--- src/rtl/dmem_pkg.sv ---
// Shared types and constants for the data-memory arbiter: owner tags,
// response tag layout and default widths.
package dmem_pkg;

  localparam int DEF_ADDR_W = 32;
  localparam int DEF_DATA_W = 32;
  localparam int DEF_MEM_AW = 10;
  localparam int RD_LAT_MIN = 1;
  localparam int RD_LAT_MAX = 4;

  typedef enum logic [1:0] {
    OWN_NONE = 2'b00,
    OWN_CPU  = 2'b01,
    OWN_DMA  = 2'b10
  } owner_e;

  typedef struct packed {
    owner_e owner;
    logic   err;
  } tag_t;

  localparam tag_t TAG_NONE = '{owner: OWN_NONE, err: 1'b0};

  function automatic logic misaligned(input logic [1:0] lsb);
    return (lsb != 2'b00);
  endfunction

endpackage

--- src/rtl/dmem_arbiter_resp_tag_pipe.sv ---
// RD_LAT-deep shift register of {owner, err} tags; the oldest entry names
// the requester whose read data is on mem_rdata this cycle.
module resp_tag_pipe
  import dmem_pkg::*;
#(
  parameter int RD_LAT = 1
) (
  input  logic clk,
  input  logic rst_n,
  input  tag_t tag_in,
  output tag_t tag_out
);

  // Out-of-range latencies are clamped so the pipe is always 1..4 deep
  localparam int LAT = (RD_LAT < RD_LAT_MIN) ? RD_LAT_MIN :
                       ((RD_LAT > RD_LAT_MAX) ? RD_LAT_MAX : RD_LAT);

  tag_t pipe_q [LAT];
  tag_t pipe_d [LAT];

  // Next-state: new tag enters stage 0, older tags move one stage on
  always_comb begin
    pipe_d[0] = tag_in;
    for (int i = 1; i < LAT; i++) begin
      pipe_d[i] = pipe_q[i-1];
    end
  end

  // Tag stages; reset drops every in-flight read
  always_ff @(posedge clk or negedge rst_n) begin
    if (!rst_n) begin
      for (int i = 0; i < LAT; i++) begin
        pipe_q[i] <= TAG_NONE;
      end
    end else begin
      pipe_q <= pipe_d;
    end
  end

  assign tag_out = pipe_q[LAT-1];

endmodule

--- src/rtl/dmem_arbiter.sv ---
// Round-robin arbiter sharing the single-port data memory between the CPU
// and a DMA/loader requester, with in-order read responses after RD_LAT.
module dmem_arbiter
  import dmem_pkg::*;
#(
  parameter int ADDR_W = DEF_ADDR_W,
  parameter int DATA_W = DEF_DATA_W,
  parameter int MEM_AW = DEF_MEM_AW,
  parameter int RD_LAT = 1
) (
  input  logic              clk,
  input  logic              rst_n,
  input  logic              cpu_req,
  input  logic              cpu_we,
  input  logic [ADDR_W-1:0] cpu_addr,
  input  logic [DATA_W-1:0] cpu_wdata,
  output logic              cpu_gnt,
  output logic              cpu_rvalid,
  output logic [DATA_W-1:0] cpu_rdata,
  output logic              cpu_err,
  input  logic              dma_req,
  input  logic              dma_we,
  input  logic [ADDR_W-1:0] dma_addr,
  input  logic [DATA_W-1:0] dma_wdata,
  output logic              dma_gnt,
  output logic              dma_rvalid,
  output logic [DATA_W-1:0] dma_rdata,
  output logic              dma_err,
  output logic              mem_en,
  output logic              mem_we,
  output logic [MEM_AW-1:0] mem_addr,
  output logic [DATA_W-1:0] mem_wdata,
  input  logic [DATA_W-1:0] mem_rdata
);

  owner_e             last_owner_q, last_owner_d;
  logic               sel_we_s;
  logic [ADDR_W-1:0]  sel_addr_s;
  logic [DATA_W-1:0]  sel_wdata_s;
  logic               granted_s;
  logic               mis_s;
  tag_t               tag_in_s;
  tag_t               tag_out_s;
  logic               unused_addr_s;

  assign unused_addr_s = ^sel_addr_s[ADDR_W-1:MEM_AW+2];

  // Arbitration: on a tie the requester that did not win last time goes;
  // grants are held off while rst_n is low so every output reads 0
  always_comb begin
    cpu_gnt      = 1'b0;
    dma_gnt      = 1'b0;
    sel_we_s     = 1'b0;
    sel_addr_s   = '0;
    sel_wdata_s  = '0;
    last_owner_d = last_owner_q;
    if (rst_n && cpu_req && (!dma_req || (last_owner_q != OWN_CPU))) begin
      cpu_gnt      = 1'b1;
      sel_we_s     = cpu_we;
      sel_addr_s   = cpu_addr;
      sel_wdata_s  = cpu_wdata;
      last_owner_d = OWN_CPU;
    end else if (rst_n && dma_req) begin
      dma_gnt      = 1'b1;
      sel_we_s     = dma_we;
      sel_addr_s   = dma_addr;
      sel_wdata_s  = dma_wdata;
      last_owner_d = OWN_DMA;
    end else begin
      last_owner_d = last_owner_q;
    end
  end

  // Memory strobe and response tag; misaligned accesses never reach memory
  always_comb begin
    granted_s = cpu_gnt | dma_gnt;
    mis_s     = misaligned(sel_addr_s[1:0]);
    mem_en    = granted_s & ~mis_s;
    mem_we    = mem_en & sel_we_s;
    mem_addr  = sel_addr_s[MEM_AW+1:2];
    mem_wdata = sel_wdata_s;
    tag_in_s  = TAG_NONE;
    if (granted_s && !sel_we_s) begin
      tag_in_s.err = mis_s;
      if (cpu_gnt) begin
        tag_in_s.owner = OWN_CPU;
      end else begin
        tag_in_s.owner = OWN_DMA;
      end
    end else begin
      tag_in_s = TAG_NONE;
    end
  end

  resp_tag_pipe #(
    .RD_LAT (RD_LAT)
  ) u_tag_pipe (
    .clk     (clk),
    .rst_n   (rst_n),
    .tag_in  (tag_in_s),
    .tag_out (tag_out_s)
  );

  // Response decode: read data is forced to 0 unless it belongs to that owner
  always_comb begin
    cpu_rvalid = (tag_out_s.owner == OWN_CPU);
    dma_rvalid = (tag_out_s.owner == OWN_DMA);
    cpu_err    = cpu_rvalid & tag_out_s.err;
    dma_err    = dma_rvalid & tag_out_s.err;
    cpu_rdata  = '0;
    dma_rdata  = '0;
    if (cpu_rvalid && !tag_out_s.err) begin
      cpu_rdata = mem_rdata;
    end else if (dma_rvalid && !tag_out_s.err) begin
      dma_rdata = mem_rdata;
    end else begin
      cpu_rdata = '0;
      dma_rdata = '0;
    end
  end

  // Round-robin pointer; DMA after reset so the CPU wins the first tie
  always_ff @(posedge clk or negedge rst_n) begin
    if (!rst_n) begin
      last_owner_q <= OWN_DMA;
    end else begin
      last_owner_q <= last_owner_d;
    end
  end

endmodule

--- config.mk ---
export PLATFORM = asap7
export DESIGN_NAME = dmem_arbiter
export DESIGN_NICKNAME = d
export VERILOG_FILES = /design/src/rtl/dmem_pkg.sv /design/src/rtl/dmem_arbiter_resp_tag_pipe.sv /design/src/rtl/dmem_arbiter.sv
export SDC_FILE = /design/constraint.sdc
export NUM_CORES = 1
export LEC_CHECK = 0
export BUFFER_PORTS_ARGS = -buffer_cell BUFx3_ASAP7_75t_R
export CAP_MARGIN = 20
export CORE_AREA = 1 1 8.9 9.1
export CORNER = BC
export DETAILED_ROUTE_END_ITERATION = 16
export DIE_AREA = 0 0 9.9 10.1
export GPL_ROUTABILITY_DRIVEN = 0
export GPL_TIMING_DRIVEN = 0
export PLACE_DENSITY = 0.82
export SKIP_CTS_REPAIR_TIMING = 1
export SLEW_MARGIN = 30
export SYNTH_ARGS = -nofsm -noshare
export SYNTH_HDL_FRONTEND = slang
export SYNTH_SLANG_ARGS = --single-unit
--- constraint.sdc ---
# times in ps, capacitances in fF
create_clock -name clk -period 284 [get_ports clk]
set_input_delay 56.8 -clock clk [delete_from_list [all_inputs] [get_ports clk]]
set_output_delay 56.8 -clock clk [all_outputs]
set_load 3 [all_outputs]
==> results of run 1 <==
through the flow:
stage	util (%)	hold slack, ps	instances	total power [mW]
final	66.0	25.8	470	0.226
after global routing	66.0	23.7	470	0.235
after CTS	66.0	25.1	470	0.228
after detailed placement	65.5	52.5	466	0.198
after global placement	65.5	51.1	466	0.197
after floorplan	-	31.0	169	0.0967
power groups by stage:
| stage | Combinational (mW) | Clock [mW] | Sequential, mW |
|---|---|---|---|
| global placement | 0.173 | 0 | 0.0237 |
| detailed placement | 0.175 | 0 | 0.0238 |
| floorplan | 0.0732 | 0 | 0.0235 |
| global route | 0.180 | 0.0311 | 0.0236 |
| finish | 0.174 | 0.0290 | 0.0234 |
| CTS | 0.175 | 0.0294 | 0.0234 |
routing by layer:
| metal | vias to the layer above | wire length, µm | global-route usage [%] |
|---|---|---|---|
| M5 | 0 | 97 | 5.82 |
| M7 | - | 0 | 0 |
| M3 | 272 | 342 | 18.6 |
| M1 | 1060 | - | - |
| M4 | 107 | 178 | 8.15 |
| M6 | 0 | 0 | 0 |
| M2 | 1203 | 271 | 19.7 |
worst max-delay path: stages:
cell	delay, ps
BUFx3	16
NAND2x1	18
NOR2x1	25
BUFx2	28
AO22x1	24
BUFx3	16
kinds of logic after synthesis:
family	after synthesis	share of synthesized area (%)
simple gates	82	41.2
flops	5	10.9
buf+inv	25	9.38
compound gates	52	38.3
other cells	1	0.251
registers in the layout (all words and copies together) (netlist names):
| signal | count |
|---|---|
| last_owner_q | 2 |
| u_tag_pipe.tag_out | 3 |
final cells by class:
type,instances,area [µm²]
Clock buffer,4,0.292
Timing Repair Buffer,239,20.9
Multi-Input combinational cell,134,13.8
Inverter,10,0.437
Tap cell,58,1.69
Buffer,15,1.20
Fill cell,376,20.8
Tie cell,5,0.219
Sequential cell,5,1.90
worst max path at each step:
stage | from | to | slack (ps) | cells after the start
detailed placement | rst_n | mem_en | 40 | 7
global route | last_owner_q[1] | mem_wdata[9] | 33 | 6
global placement | rst_n | mem_en | 41 | 7
finish | rst_n | mem_wdata[9] | 40 | 6
floorplan | rst_n | mem_en | 76 | 5
CTS | rst_n | mem_en | 40 | 7
layout by cell type (no fill, tap or decap), types with 2 or more instances in the layout:
cell         netlist  final
DFFASRHQNx1        5      5
OAI21x1            2      2
BUFx2             12     16
OA21x2             2      2
AO21x1             3      3
OA211x2            2      2
AND2x2            69     69
TIEHIx1            1      5
NOR2x1             5      5
INVx1             10     10
AND3x1             5      5
BUFx3              2    241
AO22x1            42     42
==> impl_metrics.tcl, run 1 <==
set metrics [dict create \
    hp-class "input port to asynchronous set/reset pin" \
    dieWidth_um 9.90 \
    worstPathRequired_ps 227 \
    ant_nets 0 \
    finalCritPeriodShare_pct 85.9 \
    ir_worst_vdd_v 0.00130 \
    fin_ws_ps 40.0 \
    swShare_pct 36.7 \
    outcome "complete, no violations" \
    critPathArrivalTime_ps 187 \
    p_int_mw 0.143 \
    yosys-top-cells-area "AND2x2 35%, AO22x1 32%, DFFASRHQNx1 11%" \
    fin_area_um2 40.5 \
    setup_viol 0 \
    r2r_end "u_tag_pipe.tag_out[2]" \
    yosysTopAreaCell "AND2x2" \
    clk_pin_slew_worst_paths_ps 9 \
    p_sw_mw 0.0831 \
    grt_pass1_wl_mm 1.35 \
    reg2reg_from "last_owner_q[1]" \
    core-area_um2 61.3 \
    layout-drive-gt1-share_pct 80.8 \
    drcViolationCount 0 \
    ys_types 18 \
    htreeDepth 1 \
    area_growth_pct 132 \
    num_vias 2642 \
    maxCapViolations 0 \
    io_pins 280 \
    hold_viol 0 \
    drtIter0Drc 31 \
    synth_seq_cells 5 \
    p_leak_nw 29.3 \
    worst_slew_pin_slew_ps 39.9 \
    track_usage_pct 10.5 \
    finClkSkew_ps 1.13 \
    cts_sinks 5 \
    synth_cells 165 \
    yosys_warnings 1 \
    rsz0062_at_grt "false" \
    dp_slack_ps 40.4 \
    critPathMaxFanout 10 \
    routed_via_density 5.62 \
    p_seq_share_pct 10.3 \
    yosysSeqAreaShare_pct 10.9 \
    max_slew_margin_pct 87.5 \
    root_buffer "BUFx2" \
    clock_power_share_pct 12.8 \
    die_y_um 10.1 \
    syn-cell-area_um2 17.4 \
    power_frac_comb_pct 76.8 \
    grt-ovfl-total 0 \
    cts_buffers 3 \
    min_period_ps 244 \
    ys.flop_type "DFFASRHQNx1" \
    clock_latency_ps 26 \
    synth_most_common_cell "AND2x2" \
    detailed_place.area_um2 40.2 \
    fin_nets 579 \
    startpoint_type "input port" \
    wl_per_cell_um 1.89 \
    slew_violations 0 \
    first_pass_iters 3 \
    critPathKind "input port to output pin" \
    cp-end-kind "output pin" \
    grt_max_degree 11 \
    dieArea_um2 100 \
    rrSetupSlack_ps 137 \
    port_buffers 239 \
    grt_pass1_vias 2743 \
    rows 29 \
    hpwlAfterDp_um 828 \
    tritoncts "built" \
    clk_path_buf_depth 2 \
    setup_tns_ps 0 \
    initial_core_util_pct 28.4 \
    fmax_mhz 4100 \
    avgSynthCellArea_um2 0.106 \
    async_flop_share_pct 100 \
    synthTopCellsByCount "69 x AND2x2, 42 x AO22x1, 12 x BUFx2" \
    worst-r2r-cell-count 5 \
    yosysTopAreaCellShare_pct 34.7 \
    diodes 0 \
    powerDensity_nw_per_um2 5590 \
    drt_wl_total_um 889 \
]
Note: power is estimated with default switching activity, not from simulation.
==> inputs of run 2 (changes only) <==
--- a/config.mk
+++ b/config.mk
@@ -7,13 +7,14 @@
 export LEC_CHECK = 0
 export BUFFER_PORTS_ARGS = -buffer_cell BUFx3_ASAP7_75t_R
 export CAP_MARGIN = 20
-export CORE_AREA = 1 1 8.9 9.1
+export CORE_AREA = 2 2 9.9 10.1
 export CORNER = BC
 export DETAILED_ROUTE_END_ITERATION = 16
-export DIE_AREA = 0 0 9.9 10.1
+export DIE_AREA = 0 0 11.9 12.1
 export GPL_ROUTABILITY_DRIVEN = 0
 export GPL_TIMING_DRIVEN = 0
 export PLACE_DENSITY = 0.82
+export REMOVE_ABC_BUFFERS = 1
 export SKIP_CTS_REPAIR_TIMING = 1
 export SLEW_MARGIN = 30
 export SYNTH_ARGS = -nofsm -noshare
==> run 2 against run 1 <==
Effect of this change: die area increased by 44%; critical path depth decreased by 2; clock skew increased by 0.22 ps; register-to-register slack got worse by 9 ps; largest cell class unchanged; setup slack got worse by 26 ps; core utilization decreased by 1.5 points; global-route usage decreased by 1.2 points; cell count decreased by 3.0%; sequential cell count unchanged; sequential power increased by 2%; sequential share of layout area increased by 0.11 points; first-iteration DRC count increased by 120%.
==> impl_metrics.tcl, run 2 (same netlist as run 1, synthesis figures left out) <==
set metrics [dict create \
    largest_reg_flops 3 \
    rrSetupSlack_ps 128 \
    rows 29 \
    powerDensity_nw_per_um2 5700 \
    hp-class "input port to asynchronous set/reset pin" \
    grt_pass1_vias 2470 \
    clk_path_buf_depth 2 \
    hold_viol 0 \
    clk_pin_slew_worst_paths_ps 9 \
    fin_util_pct 64.5 \
    die_y_um 12.1 \
    worstPathRequired_ps 227 \
    diodes 0 \
    finalPower_mw 0.225 \
    track_usage_pct 9.31 \
    drcViolationCount 0 \
    wl_per_cell_um 2.63 \
    p_leak_nw 28.5 \
    layout-drive-gt1-share_pct 80.4 \
    critPathMaxFanout 32 \
    port_buffers 239 \
    worst-r2r-cell-count 4 \
    initial_core_util_pct 28.4 \
    drt_wl_total_mm 1.20 \
    cts_sinks 5 \
    tritoncts "built" \
    finClkSkew_ps 1.36 \
    final_cell_mix "239 x BUFx3, 69 x AND2x2, 42 x AO22x1" \
    path_cells "INVx1, AND3x1, AND2x2, BUFx3" \
    setup_tns_ps 0 \
    core-area_um2 61.3 \
    stdcell_count 456 \
    hpwlAfterDp_mm 1.10 \
    ant_nets 0 \
    num_vias 2574 \
    dieArea_um2 144 \
    final_common_cell "BUFx3" \
    fmax_mhz 3700 \
    slowest_delay_ps 76 \
    max_slew_margin_pct 55.5 \
    dieWidth_um 11.9 \
    grt_pass1_wl_mm 1.61 \
    min_period_ps 270 \
    setup_viol 0 \
    area_growth_pct 127 \
    startpoint_type "register" \
    crit_path_start "u_tag_pipe.tag_out[2]" \
    routed_via_density 5.64 \
    fin_nets 565 \
    root_buffer "BUFx2" \
    finalCritPeriodShare_pct 95.2 \
    clock_latency_ps 27 \
    slew_violations 0 \
    worst_slew_pin_slew_ps 142 \
    cp-end-kind "output pin" \
    place_inst 451 \
    htreeDepth 1 \
    reg2reg_from "last_owner_q[1]" \
    io_pins 280 \
    grt_max_degree 52 \
    crit_slowest_cell "AND3x1" \
    maxCapViolations 0 \
    fin_area_um2 39.6 \
    critPathArrivalTime_ps 214 \
    cts_buffers 3 \
    ir_worst_vdd_v 0.00120 \
    drtIter0Drc 67 \
    rsz0062_at_grt "false" \
    critPathKind "register to output pin" \
    outcome "complete, no violations" \
    grt-ovfl-total 0 \
    first_pass_iters 2 \
    detailed_place.area_um2 39.0 \
]
[run 2: cell types whose count changed in the layout (fill, tap and decap cells not counted)]
cell	before	now
BUFx2	16	4
NOR2x2	0	1
BUFx6f	1	0
OA31x2	1	2
BUFx3	241	239
NOR2x1	5	4
[run 2: power by group]
group | total, mW | internal, mW | switching, mW
registers | 0.0238 | 0.0217 | 0.00211
logic | 0.172 | 0.100 | 0.0718
clock network | 0.0295 | 0.0184 | 0.0111
total | 0.225 | 0.140 | 0.0850
[run 2: per-layer routing]
metal | part of all wire, % | global-route usage, % | vias up | wire length, µm
M7 | 0 | 0 | - | 0
M6 | 0 | 0 | 0 | 0
M5 | 4.4 | 3.14 | 2 | 53
M4 | 36 | 16.2 | 47 | 431
M3 | 29 | 12.4 | 303 | 349
M2 | 30 | 16.0 | 1187 | 364
M1 | - | - | 1035 | -
[run 2: final cells by class]
type	instances	area, µm²
tie	5	0.219
tap	58	1.69
fill	343	21.8
multi-input combinational	135	14.1
inverter	10	0.437
clock buffer	4	0.292
timing repair buffer	239	20.9
sequential	5	1.90
[run 2: worst max-delay path: cells and delay by family, from the launching register on]
kind / cells / cell delay (ps)
buf+inv: 2 / 30
flops: 1 / 47
simple gates: 2 / 106
[run 2: path summary, 6_finish.rpt]
| path | end |
|---|---|
| min in group clk | u_tag_pipe.tag_out[1] |
| hold / removal | last_owner_q[0] |
| hold reg to reg | last_owner_q[1] |
| setup reg to reg | last_owner_q[1] |
| setup / recovery | dma_rdata[31] |
| max in group asynchronous | last_owner_q[1] |
[run 2: metrics by stage]
step | hold WS, ps | worst slack (ps)
2_1_floorplan | 31.0 | 49.4
3_3_place_gp | 50.9 | 3.17
3_5_place_dp | 52.2 | 1.41
4_1_cts | 24.4 | 0.168
5_1_grt | 23.0 | 3.14
6_report | 24.8 | 13.6
